`src/rtl/input_unit_if.sv`:
```
`default_nettype none
// ============================================================================
// input_unit_if : flit, route-computation and allocator signals of one input
// Rev 1.0
// ============================================================================
interface input_unit_if #(
  parameter int FLIT_W = 32,
  parameter int DEPTH  = 4
);
  logic                       in_valid;
  logic [FLIT_W-1:0]          in_flit;
  logic                       credit_out;
  logic [2:0]                 dst_x;
  logic [2:0]                 dst_y;
  logic [2:0]                 route_sel;
  logic                       req_valid;
  logic [2:0]                 req_port;
  logic                       grant;
  logic                       out_valid;
  logic [FLIT_W-1:0]          out_flit;
  logic [$clog2(DEPTH+1)-1:0] fifo_count;
  logic [1:0]                 err;

  modport slave (
    input  in_valid, in_flit, route_sel, grant,
    output credit_out, dst_x, dst_y, req_valid, req_port,
           out_valid, out_flit, fifo_count, err
  );

  modport master (
    output in_valid, in_flit, route_sel, grant,
    input  credit_out, dst_x, dst_y, req_valid, req_port,
           out_valid, out_flit, fifo_count, err
  );
endinterface
`default_nettype wire

```
`src/rtl/input_unit.sv`:
```
`default_nettype none
// ============================================================================
// input_unit : per-port router input stage (credit FIFO, route latch, SA request)
// Build option: INPUT_UNIT_ERR_EN implements sticky err flags.   Rev 1.0
// ============================================================================
module input_unit #(
  parameter int FLIT_W = 32,
  parameter int DEPTH  = 4
) (
  input  logic         clk,
  input  logic         rst_n,
  input_unit_if.slave  bus
);
  localparam int AW = $clog2(DEPTH);
  localparam int CW = $clog2(DEPTH+1);

  typedef enum logic [0:0] {IDLE = 1'b0, ACTIVE = 1'b1} state_t;

  state_t            state_q, state_d;
  logic [FLIT_W-1:0] mem_q [DEPTH];
  logic [FLIT_W-1:0] mem_d [DEPTH];
  logic [AW-1:0]     rd_ptr_q, rd_ptr_d, wr_ptr_q, wr_ptr_d;
  logic [CW-1:0]     count_q, count_d;
  logic [2:0]        route_q, route_d;
  logic              out_valid_q, out_valid_d;
  logic [FLIT_W-1:0] out_flit_q, out_flit_d;

  logic [FLIT_W-1:0] head;
  logic [1:0]        head_type;
  logic              empty, full, is_head, req_valid;
  logic              grant_pop, discard, pop, push;

  always_comb begin
    head      = mem_q[rd_ptr_q];
    head_type = head[FLIT_W-1 -: 2];
    empty     = (count_q == '0);
    full      = (count_q == CW'(DEPTH));
    is_head   = head_type[0];
    req_valid = (state_q == ACTIVE) && !empty;
    grant_pop = req_valid && bus.grant;
    // A non-head flit at the head while idle can never be routed; drop it.
    discard   = (state_q == IDLE) && !empty && !is_head;
    pop       = grant_pop || discard;
    push      = bus.in_valid && (!full || pop);
  end

  always_comb begin
    state_d = state_q;
    route_d = route_q;
    unique case (state_q)
      IDLE: begin
        if (!empty && is_head) begin
          route_d = bus.route_sel;
          state_d = ACTIVE;
        end
      end
      ACTIVE: begin
        if (grant_pop && head_type[1]) state_d = IDLE;
      end
      default: state_d = IDLE;
    endcase
  end

  always_comb begin
    mem_d    = mem_q;
    rd_ptr_d = rd_ptr_q;
    wr_ptr_d = wr_ptr_q;
    count_d  = count_q;
    if (push) begin
      mem_d[wr_ptr_q] = bus.in_flit;
      wr_ptr_d        = wr_ptr_q + AW'(1);
    end
    if (pop) rd_ptr_d = rd_ptr_q + AW'(1);
    unique case ({push, pop})
      2'b10:   count_d = count_q + CW'(1);
      2'b01:   count_d = count_q - CW'(1);
      default: count_d = count_q;
    endcase
    out_valid_d = grant_pop;
    out_flit_d  = grant_pop ? head : out_flit_q;
  end

  always_ff @(posedge clk or negedge rst_n) begin
    if (!rst_n) begin
      state_q     <= IDLE;
      mem_q       <= '{default: '0};
      rd_ptr_q    <= '0;
      wr_ptr_q    <= '0;
      count_q     <= '0;
      route_q     <= '0;
      out_valid_q <= 1'b0;
      out_flit_q  <= '0;
    end else begin
      state_q     <= state_d;
      mem_q       <= mem_d;
      rd_ptr_q    <= rd_ptr_d;
      wr_ptr_q    <= wr_ptr_d;
      count_q     <= count_d;
      route_q     <= route_d;
      out_valid_q <= out_valid_d;
      out_flit_q  <= out_flit_d;
    end
  end

`ifdef INPUT_UNIT_ERR_EN
  logic [1:0] err_q, err_d;

  always_comb begin
    err_d = err_q | {discard, bus.in_valid && full && !pop};
  end

  always_ff @(posedge clk or negedge rst_n) begin
    if (!rst_n) err_q <= 2'b00;
    else        err_q <= err_d;
  end

  assign bus.err = err_q;
`else
  assign bus.err = 2'b00;
`endif

  assign bus.credit_out = pop;
  assign bus.dst_x      = head[FLIT_W-3 -: 3];
  assign bus.dst_y      = head[FLIT_W-6 -: 3];
  assign bus.req_valid  = req_valid;
  assign bus.req_port   = route_q;
  assign bus.out_valid  = out_valid_q;
  assign bus.out_flit   = out_flit_q;
  assign bus.fifo_count = count_q;
endmodule
`default_nettype wire

```
`src/flat_wrapper.sv`:
```
// flat-port wrapper written by rule: the top's interface ports become plain ports
module input_unit_flat 
#(
  parameter int FLIT_W = 32,
  parameter int DEPTH  = 4
)
  (clk, rst_n, bus_in_valid, bus_in_flit, bus_route_sel, bus_grant, bus_credit_out, bus_dst_x, bus_dst_y, bus_req_valid, bus_req_port, bus_out_valid, bus_out_flit, bus_fifo_count, bus_err);
  input_unit_if #(.FLIT_W(FLIT_W), .DEPTH(DEPTH)) bus_i ();
  input  logic clk;
  input  logic rst_n;
  input wire logic [$bits(bus_i.in_valid)-1:0] bus_in_valid;
  input wire logic [$bits(bus_i.in_flit)-1:0] bus_in_flit;
  input wire logic [$bits(bus_i.route_sel)-1:0] bus_route_sel;
  input wire logic [$bits(bus_i.grant)-1:0] bus_grant;
  output wire logic [$bits(bus_i.credit_out)-1:0] bus_credit_out;
  output wire logic [$bits(bus_i.dst_x)-1:0] bus_dst_x;
  output wire logic [$bits(bus_i.dst_y)-1:0] bus_dst_y;
  output wire logic [$bits(bus_i.req_valid)-1:0] bus_req_valid;
  output wire logic [$bits(bus_i.req_port)-1:0] bus_req_port;
  output wire logic [$bits(bus_i.out_valid)-1:0] bus_out_valid;
  output wire logic [$bits(bus_i.out_flit)-1:0] bus_out_flit;
  output wire logic [$bits(bus_i.fifo_count)-1:0] bus_fifo_count;
  output wire logic [$bits(bus_i.err)-1:0] bus_err;
  assign bus_i.in_valid = bus_in_valid;
  assign bus_i.in_flit = bus_in_flit;
  assign bus_i.route_sel = bus_route_sel;
  assign bus_i.grant = bus_grant;
  assign bus_credit_out = bus_i.credit_out;
  assign bus_dst_x = bus_i.dst_x;
  assign bus_dst_y = bus_i.dst_y;
  assign bus_req_valid = bus_i.req_valid;
  assign bus_req_port = bus_i.req_port;
  assign bus_out_valid = bus_i.out_valid;
  assign bus_out_flit = bus_i.out_flit;
  assign bus_fifo_count = bus_i.fifo_count;
  assign bus_err = bus_i.err;
  input_unit #(.FLIT_W(FLIT_W), .DEPTH(DEPTH)) u_core (.clk(clk), .rst_n(rst_n), .bus(bus_i));
endmodule
```
`config.mk`:
```
export PLATFORM = asap7
export DESIGN_NAME = input_unit_flat
export DESIGN_NICKNAME = d
export VERILOG_FILES = /design/src/rtl/input_unit_if.sv /design/src/rtl/input_unit.sv /design/src/flat_wrapper.sv
export SDC_FILE = /design/constraint.sdc
export NUM_CORES = 1
export LEC_CHECK = 0
export BUFFER_PORTS_ARGS = -buffer_cell BUFx4_ASAP7_75t_R
export CAP_MARGIN = 5
export CORE_MARGIN = 1
export CORE_UTILIZATION = 39
export CORNER = WC
export DETAILED_ROUTE_END_ITERATION = 6
export GPL_TIMING_DRIVEN = 0
export SYNTH_ARGS = -nofsm -noshare
export SYNTH_HDL_FRONTEND = slang
export SYNTH_SLANG_ARGS = --single-unit
```
`constraint.sdc`:
```
# times in ps, capacitances in fF
create_clock -name clk -period 500 [get_ports clk]
set_input_delay 75 -clock clk [delete_from_list [all_inputs] [get_ports clk]]
set_output_delay 75 -clock clk [all_outputs]
set_load 0.5 [all_outputs]
```
==> results of run 1 <==
[power groups by stage]
stage                     clock [mW]  combinational [mW]  sequential (mW)
after detailed placement           0               0.882            0.677
after global routing           0.280                1.12            0.705
final                          0.267                1.07            0.695
after global placement             0               0.875            0.678
after floorplan                    0               0.691            0.666
after CTS                      0.270               0.983            0.674
[worst max-delay path, cell delays in order, from the launching register on]
cell         delay [ps]
DFFASRHQNx1         107
BUFx6f               41
BUFx12f              28
OA211x2              53
OA31x2               45
BUFx6f               31
BUFx6f               26
AO21x2               47
BUFx12f              38
BUFx12f              34
NAND2x2              16
OA21x2               35
[cell families after synthesis]
| group | Yosys count | synth area share (%) |
|---|---|---|
| AO/OA/AOI/OAI | 247 | 20.9 |
| XOR/XNOR | 5 | 0.645 |
| buffers and inverters | 176 | 8.52 |
| flip-flops | 172 | 52.5 |
| other | 2 | 0.0704 |
| AND/OR/NAND/NOR | 244 | 17.4 |
[metrics by stage]
stage / worst slack, ps / total power, mW
6_report: -40.6 / 2.03
3_5_place_dp: -33.3 / 1.56
4_1_cts: -42.6 / 1.93
2_1_floorplan: 24.9 / 1.36
5_1_grt: -55.7 / 2.11
3_3_place_gp: -34.4 / 1.55
[cell usage after synthesis]
master       instances
AND2x2               3
BUFx12f              3
NAND3x2              1
AO22x1               1
OA211x2             58
OR2x2                2
BUFx4f               1
OAI21x1              3
XNOR2x2              5
NOR2x1               9
TIELOx1              1
NAND2x1            197
BUFx6f               2
AND3x1               3
AO21x1              19
TIEHIx1              1
OA31x2               1
OR3x1               28
NAND3x1              1
INVx1              110
OA21x2             164
DFFASRHQNx1        172
INVx2                1
BUFx3               15
BUFx2               44
AO32x1               1
[cell type report]
type	instances	area, um^2
plain buffers	59	7.98
fillers	1684	144
clock buffers	19	3.78
well taps	130	3.79
repair buffers	173	19.7
tie cells	174	7.61
clock inverters	12	1.69
inverters	111	4.91
flip-flops and latches	172	65.2
multi-input cells	496	54.1
[flip-flops by register name, indices dropped and copies added, names as in the netlist]
signal                 cells
u_core.bus.fifo_count      3
u_core.bus.req_port        3
u_core.state_q             1
u_core.mem_q             128
u_core.bus.out_flit       32
u_core.wr_ptr_q            2
u_core.rd_ptr_q            2
u_core.bus.out_valid       1
[layer usage]
layer	vias up	global-route usage, %
M5	0	1.80
M2	5077	22.4
M6	0	0
M1	3252	-
M7	-	0
M4	70	2.04
M3	472	17.9
[what timing repair did]
| action | CTS | global route |
|---|---|---|
| hold buffers | 37 | 1 |
| setup buffers | 18 | 15 |
| pin swaps | 4 | 9 |
| endpoints found under the hold margin | 186 | 3 |
| endpoints found under the setup margin | 144 | 154 |
| cloned | 6 | 9 |
[worst max-delay path by stage]
stage                                               to  slack (ps)  depth (start not counted)
final                     u_core.mem_q[36]$_DFFE_PN0P_         -41                         11
after global routing                      bus_dst_x[0]         -56                          7
after CTS                                 bus_dst_x[2]         -43                          7
after detailed placement  u_core.mem_q[30]$_DFFE_PN0P_         -33                          8
after global placement    u_core.mem_q[29]$_DFFE_PN0P_         -34                          8
after floorplan           u_core.mem_q[35]$_DFFE_PN0P_          25                          9
==> out/qor.yml, run 1 <==
global_routing:
  grt_max_degree: 63
  grt_util_all_layers_pct: 9.02
  grt_pass1_vias: 8026
  overflow: 0
  grt_pass1_wl_mm: 4.37
place:
  hpwl_mm: 1.84
  dp.cells: 1235
  place_congestion: 0.548
  portBuffers: 85
  dpl_cell_area_um2: 145
sta:
  slew_headroom_pct: 62.9
  min_period_ps: 541
  report.final.slew_viol_count: 0
  final.setup.tns_ps: -2675
  tightestPinTransition_ps: 119
  hold_viol_final: 0
  fin_crit_sh_pct: 108
  fin_skew_ps: 9.36
  rsz0062_at_grt: "yes"
  hold_ws_ps: 16.8
  finalWorstSetupSlack_ps: -40.6
  setup_viol: 130
  fmax_mhz: 1850
final_layout:
  n_antenna_cell: 0
  utilization_pct: 54.0
  fin_nets: 1243
  drive_gt1_share_pct: 49.3
  final_cell_mix: "DFFASRHQNx1, TIEHIx1, OA21x2"
  final_cells: 1346
  final_cell_area_um2: 169
  area_growth_syn_to_layout_pct: 35.8
floorplanning:
  dieHeight_um: 19.9
  core_area_um2: 313
  die_w_um: 19.9
  io_pins: 88
  die_area_um2: 394
  rows: 65
  start_util_pct: 39.7
outcome:
  violations: "negative setup slack"
  status: "finished with violations"
worst_setup_path:
  crit_type: "flop to flop"
  rr_startpoint: "u_core.rd_ptr_q[1]$_DFFE_PN0P_"
  cp.required_ps: 594
  critical_path.max_fanout: 8
  r2r-end: "u_core.mem_q[36]$_DFFE_PN0P_"
  timing.critical_path.from_type: "flop"
  regToRegSetupSlack_ps: -41
  cp.arrival_ps: 634
  cp-end-kind: "flop"
  rr_worst_depth: 11
  cp-startpoint: "u_core.rd_ptr_q[1]$_DFFE_PN0P_"
synth:
  syn_inst: 846
  ys_ff_latch: 172
  seq_area_frac_synth_pct: 52.5
  yosysTopAreaCellShare_pct: 52.5
  yosysTopAreaCell: "DFFASRHQNx1"
  yosys_warnings: 1
  synth_area_um2: 124
  synth_area_leaders: "DFFASRHQNx1, NAND2x1, OA21x2, OA211x2, INVx1"
  synth_cell_types: 26
  postSynthAreaPerCell_um2: 0.147
drt:
  drt_iter0_drc: 238
  drtAntennaViolNets: 0
  drtPass1Iterations: 4
  avgRoutedWirePerCell_um: 2.15
  routed.top_layer: "M5"
  viasPerCell: 6.59
  vias: 8871
  wl_m2_mm: 1.15
  m3_length_mm: 1.44
  drc: 0
  wl_mm: 2.90
  dr_wl_m4_um: 244
power_and_ir_drop:
  p_leak_nw: 1710
  pwr-share-comb_pct: 52.7
  p_per_area_nw_per_um2: 12000
  p_clk_share_pct: 13.1
  ir_drop_v: 0.00414
  internal_power_mw: 1.34
  p_switching_mw: 0.696
  p_seq_share_pct: 34.2
  swShare_pct: 34.2
clock_network:
  insertion_delay_ps: 128
  clk_pin_slew_ps: 27
  htreeDepth: 4
  cts_max_path_buffers: 2
  cts_buffers: 17
  cts_root_buffer: "BUFx4"
  tritoncts: "done"
  clock_sinks: 172
hold_path:
  hold_depth: 3
  hold_path.class: "input pin to flop"
  hold_end: "u_core.bus.req_port[1]$_DFFE_PN0P_"
  min-delay-start: "bus_route_sel[1]"
job:
  drv_cap: 0
(Power assumes the default switching activity.)
==> run 2: changes to the inputs <==
TNS_END_PERCENT = 5   (was default)
==> out/qor.yml, run 2 (synthesis results as in run 1) <==
drt:
  wl_mm: 2.78  # -4.0%
  vias: 8636  # -2.6%
  viasPerCell: 6.58  # -0.13%
  drtAntennaViolNets: 0  # unchanged
  drtPass1Iterations: 3  # -1
  avgRoutedWirePerCell_um: 2.12  # -1.5%
  drc: 0  # unchanged
  drt_iter0_drc: 247  # +3.8%
hold_path:
  hold_path.class: "input pin to flop"
power_and_ir_drop:
  power_mw: 1.87  # -7.8%
  p_per_area_nw_per_um2: 12000  # -0.73%
  ir_drop_v: 0.00339  # -18%
  p_leak_nw: 1480  # -14%
final_layout:
  top_register: "u_core.mem_q"
  final_cell_mix: "NAND2x1, DFFASRHQNx1, TIEHIx1"
  largest_register_ffs: 128  # unchanged
  final_cell_area_um2: 157  # -7.2%
  drive_gt1_share_pct: 39.8  # -9.6 points
  fin_nets: 1209  # -2.7%
  final_common_cell: "NAND2x1"
  final_cells: 1312  # -2.5%
  n_antenna_cell: 0  # unchanged
  area_growth_syn_to_layout_pct: 26.1
global_routing:
  overflow: 0  # unchanged
  grt_pass1_vias: 7951  # -0.93%
  grt_max_degree: 63  # unchanged
  grt_pass1_wl_mm: 4.30  # -1.4%
  grt_util_all_layers_pct: 8.86  # -0.16 points
clock_network:
  cts_buffers: 17  # unchanged
  insertion_delay_ps: 127  # about the same
  clock_sinks: 172  # unchanged
  cts_max_path_buffers: 2  # unchanged
  htreeDepth: 4  # unchanged
  tritoncts: "done"
  cts_root_buffer: "BUFx4"
  clk_pin_slew_ps: 25  # -2 ps
sta:
  slew_headroom_pct: 64.2  # +1.3 points
  fmax_mhz: 1850  # +0.12%
  hold_viol_final: 0  # unchanged
  hold_ws_ps: 15.8  # -0.990 ps
  setup_viol: 116  # -11%
  report.final.slew_viol_count: 0  # unchanged
  fin_skew_ps: 9.41  # +0.0474 ps
  tightestPinTransition_ps: 115  # -4.05 ps
  rsz0062_at_grt: "yes"
  min_period_ps: 540  # -0.655 ps
  final.setup.tns_ps: -2389  # +286 ps
  finalWorstSetupSlack_ps: -40.0  # +0.655 ps
  fin_crit_sh_pct: 108  # -0.13 points
floorplanning:
  die_area_um2: 394  # unchanged
  die_w_um: 19.9  # unchanged
  rows: 65  # unchanged
  core_area_um2: 313  # unchanged
  start_util_pct: 39.7  # unchanged
  io_pins: 88  # unchanged
  dieHeight_um: 19.9  # unchanged
worst_setup_path:
  cp.arrival_ps: 465  # -169 ps
  path_buf_inv: 4  # -2
  critical_path.max_fanout: 7  # -1
  cpPeakStageDelay_ps: 100  # -7 ps
  slowest_stage: "DFFASRHQNx1"
  crit_chain: "BUFx6f, BUFx12f, BUFx12f, NAND2x2, OA211x2, AO21x1, BUFx4f"
  cpMostUsedCell: "BUFx12f"
  crit_family: "buffers and inverters"
  timing.critical_path.from_type: "flop"
  cp.required_ps: 425  # -169 ps
  crit_type: "flop to primary output"
  cp-end-kind: "primary output"
place:
  place_congestion: 0.548  # unchanged
  dp.cells: 1235  # unchanged
  hpwl_mm: 1.84  # unchanged
  portBuffers: 85  # unchanged
  dpl_cell_area_um2: 145  # unchanged
outcome:
  violations: "negative setup slack"
  status: "finished with violations"
job:
  drv_cap: 0  # unchanged
-- run 2: per-stage QoR --
stage                     setup WS [ps]  utilization [%]
after floorplan                    24.9                -
after global placement            -34.4             46.1
after detailed placement          -33.3             46.4
after CTS                         -42.6             49.9
after global routing              -54.9             50.1
final                             -40.0             50.1
-- run 2: area by class of cell --
cell class	count	area (um^2)
fillers	1678	156
flip-flops and latches	172	65.2
multi-input cells	496	48.7
repair buffers	139	14.1
tie cells	174	7.61
plain buffers	59	7.00
inverters	111	4.91
well taps	130	3.79
clock buffers	19	3.78
clock inverters	12	1.69
-- run 2: worst paths after layout --
kind	start	endpoint	slack, ps	cells past startpoint
worst max-delay path	u_core.rd_ptr_q[1]$_DFFE_PN0P_	bus_dst_x[0]	-40	7
worst min-delay path	bus_in_valid	u_core.bus.fifo_count[0]$_DFFE_PN0P_	16	3
worst max register to register	u_core.rd_ptr_q[1]$_DFFE_PN0P_	u_core.mem_q[53]$_DFFE_PN0P_	-40	11
worst min register to register	u_core.state_q$_DFF_PN0_	u_core.state_q$_DFF_PN0_	91	1
max in group asynchronous	rst_n	u_core.bus.out_flit[24]$_DFFE_PN0P_	400	4
min in group asynchronous	rst_n	u_core.bus.out_flit[31]$_DFFE_PN0P_	24	4
-- run 2: tightest hold or removal path: stages --
cell and delay, ps:
BUFx4 36, NOR2x2 20, OA21x2 36
-- run 2: routing by layer --
| metal | global-route usage, % | routed length (um) | up-vias |
|---|---|---|---|
| M7 | 0 | 0 | - |
| M6 | 0 | 0 | 0 |
| M5 | 1.77 | 64 | 0 |
| M4 | 2.04 | 220 | 68 |
| M3 | 17.4 | 1330 | 437 |
| M2 | 22.3 | 1170 | 4947 |
| M1 | - | - | 3184 |
-- run 2: what timing repair did --
action                                  in CTS  in global routing
setup buffers                               14                  0
endpoints found under the setup margin     144                133
hold endpoints to repair                   186                  3
pin swaps                                    5                  4
hold buffers                                37                  1
-- run 2: report_power, final --
| part | internal (mW) | switching (mW) | total, mW |
|---|---|---|---|
| clock network | 0.136 | 0.131 | 0.267 |
| registers | 0.563 | 0.105 | 0.668 |
| logic | 0.542 | 0.395 | 0.939 |
==> run 3: changes to the inputs <==
PLACE_DENSITY = 0.7   (was default)
==> out/qor.yml, run 3 (synthesis results as in run 1) <==
outcome:
  status: "finished with violations"
  violations: "negative setup slack"
clock_network:
  cts_root_buffer: "BUFx4"
  insertion_delay_ps: 128  # about the same
  clk_pin_slew_ps: 25  # about the same
  cts_buffers: 17  # unchanged
  cts_max_path_buffers: 2  # unchanged
  clock_sinks: 172  # unchanged
  tritoncts: "done"
  htreeDepth: 4  # unchanged
global_routing:
  m2_usage_pct: 20.4  # -1.9 points
  grt_pass1_vias: 7816  # -1.7%
  grt_util_all_layers_pct: 8.52  # -0.34 points
  grt_pass1_wl_mm: 4.17  # -3.0%
  busiest_layer: "M2"
  grt_util_m4_pct: 2.10  # +0.060 points
  grt_use_m3_pct: 17.1  # -0.27 points
  grt_max_degree: 71  # +13%
  overflow: 0  # unchanged
place:
  hpwl_mm: 1.81  # -1.6%
  portBuffers: 85  # unchanged
  place_congestion: 0.562  # +2.6%
floorplanning:
  core_area_um2: 313  # unchanged
  rows: 65  # unchanged
  dieHeight_um: 19.9  # unchanged
  start_util_pct: 39.7  # unchanged
  io_pins: 88  # unchanged
  die_area_um2: 394  # unchanged
  die_w_um: 19.9  # unchanged
power_and_ir_drop:
  ir_drop_v: 0.00493  # +45%
  p_leak_nw: 1480  # +0.16%
  p_per_area_nw_per_um2: 11900  # -0.20%
  power_mw: 1.87  # -0.25%
final_layout:
  fin_nets: 1209  # unchanged
  final_common_cell: "NAND2x1"
  utilization_pct: 50.1  # about the same
  top_register: "u_core.mem_q"
  area_growth_syn_to_layout_pct: 26.0  # about the same
  n_antenna_cell: 0  # unchanged
  drive_gt1_share_pct: 39.8  # +0.051 points
  largest_register_ffs: 128  # unchanged
  final_cell_mix: "NAND2x1, DFFASRHQNx1, TIEHIx1"
sta:
  slew_headroom_pct: 64.1  # -0.10 points
  fmax_mhz: 1890  # +1.9%
  fin_skew_ps: 9.13  # -0.281 ps
  finalWorstSetupSlack_ps: -30.2  # +9.81 ps
  min_period_ps: 530  # -9.81 ps
  hold_viol_final: 0  # unchanged
  report.final.slew_viol_count: 0  # unchanged
  setup_viol: 117  # +0.86%
  fin_crit_sh_pct: 106  # -2.0 points
  rsz0062_at_grt: "yes"
  tightestPinTransition_ps: 115  # +0.325 ps
drt:
  avgRoutedWirePerCell_um: 2.03  # -4.2%
  drc: 0  # unchanged
  viasPerCell: 6.55  # -0.46%
  wl_mm: 2.67  # -4.2%
  drt_iter0_drc: 222  # -10%
  drtPass1Iterations: 5  # +2
  vias: 8603  # -0.38%
  drtAntennaViolNets: 0  # unchanged
worst_setup_path:
  crit_family: "buffers and inverters"
  timing.critical_path.from_type: "flop"
  cp.required_ps: 425  # about the same
  crit_chain: "BUFx6f, BUFx12f, NAND2x1, OA211x2, AO21x1, BUFx4f"
  path_buf_inv: 3  # -1
  crit_type: "flop to primary output"
  slowest_stage: "DFFASRHQNx1"
  cp.arrival_ps: 455  # -10 ps
  cp-end-kind: "primary output"
  cpPeakStageDelay_ps: 105  # +6 ps
  critical_path.max_fanout: 7  # unchanged
job:
  drv_cap: 0  # unchanged
hold_path:
  hold_path.class: "input pin to async pin"
run 3: cell types whose count changed in the layout (fill, tap and decap cells not counted), moves of 2 or more:
| cell | change |
|---|---|
| NAND2x2 | +2 |
| NAND2x1 | -2 |
| BUFx3 | +2 |
| BUFx8 | +2 |
| INVx5 | -2 |
| INVx3 | +2 |
run 3: stage by stage:
step                      hold WS, ps  std cells  cell area (um^2)  TNS (ps)  setup WS, ps
final                            4.01       1313               157     -1363         -30.2
after global routing            0.115       1313               157     -3113         -49.0
after global placement           90.5       1233               144     -1673         -26.2
after CTS                        4.63       1313               156      -990         -31.2
after detailed placement         92.7       1235               145     -2046         -28.1
after floorplan                  46.8       1018               132         0          24.9
run 3: layout make-up:
type / instances / area (um^2)
plain buffers: 59 / 7.22
inverters: 111 / 4.91
repair buffers: 139 / 13.9
multi-input cells: 496 / 48.7
flip-flops and latches: 172 / 65.2
tie cells: 174 / 7.61
clock inverters: 10 / 1.20
fillers: 1586 / 156
well taps: 130 / 3.79
clock buffers: 22 / 4.07
run 3: worst min-delay path, cell delays in order:
cell    delay, ps
BUFx2          20
BUFx8          33
BUFx24         40
run 3: where the power goes:
part	internal (mW)	switching, mW
registers	0.563	0.106
clock network	0.140	0.125
logic	0.543	0.391
run 3: routing by layer:
layer / share of wire (%) / wire [um]
M2: 38 / 1010
M3: 49 / 1320
M4: 10 / 266
M5: 2.7 / 73
M6: 0 / 0
M7: 0 / 0
run 3: worst paths after layout:
path                                                 from                                    to  slack, ps  cells past startpoint
min reg2reg                      u_core.state_q$_DFF_PN0_              u_core.state_q$_DFF_PN0_         92                      1
min                                                 rst_n          u_core.mem_q[63]$_DFFE_PN0P_          4                      3
max in group asynchronous                           rst_n   u_core.bus.out_flit[26]$_DFFE_PN0P_        429                      3
max reg2reg                u_core.rd_ptr_q[1]$_DFFE_PN0P_          u_core.mem_q[57]$_DFFE_PN0P_        -18                     11
min in group clk                             bus_in_valid  u_core.bus.fifo_count[0]$_DFFE_PN0P_         16                      3
max                        u_core.rd_ptr_q[1]$_DFFE_PN0P_                          bus_dst_y[0]        -30                      6
run 3: repair_timing:
item                       CTS  global route
gates cloned                 1             0
pin swaps                    8            10
setup buffers               14             0
hold buffers                37             0
hold endpoints to repair   180             0
setup endpoints to repair  133           151
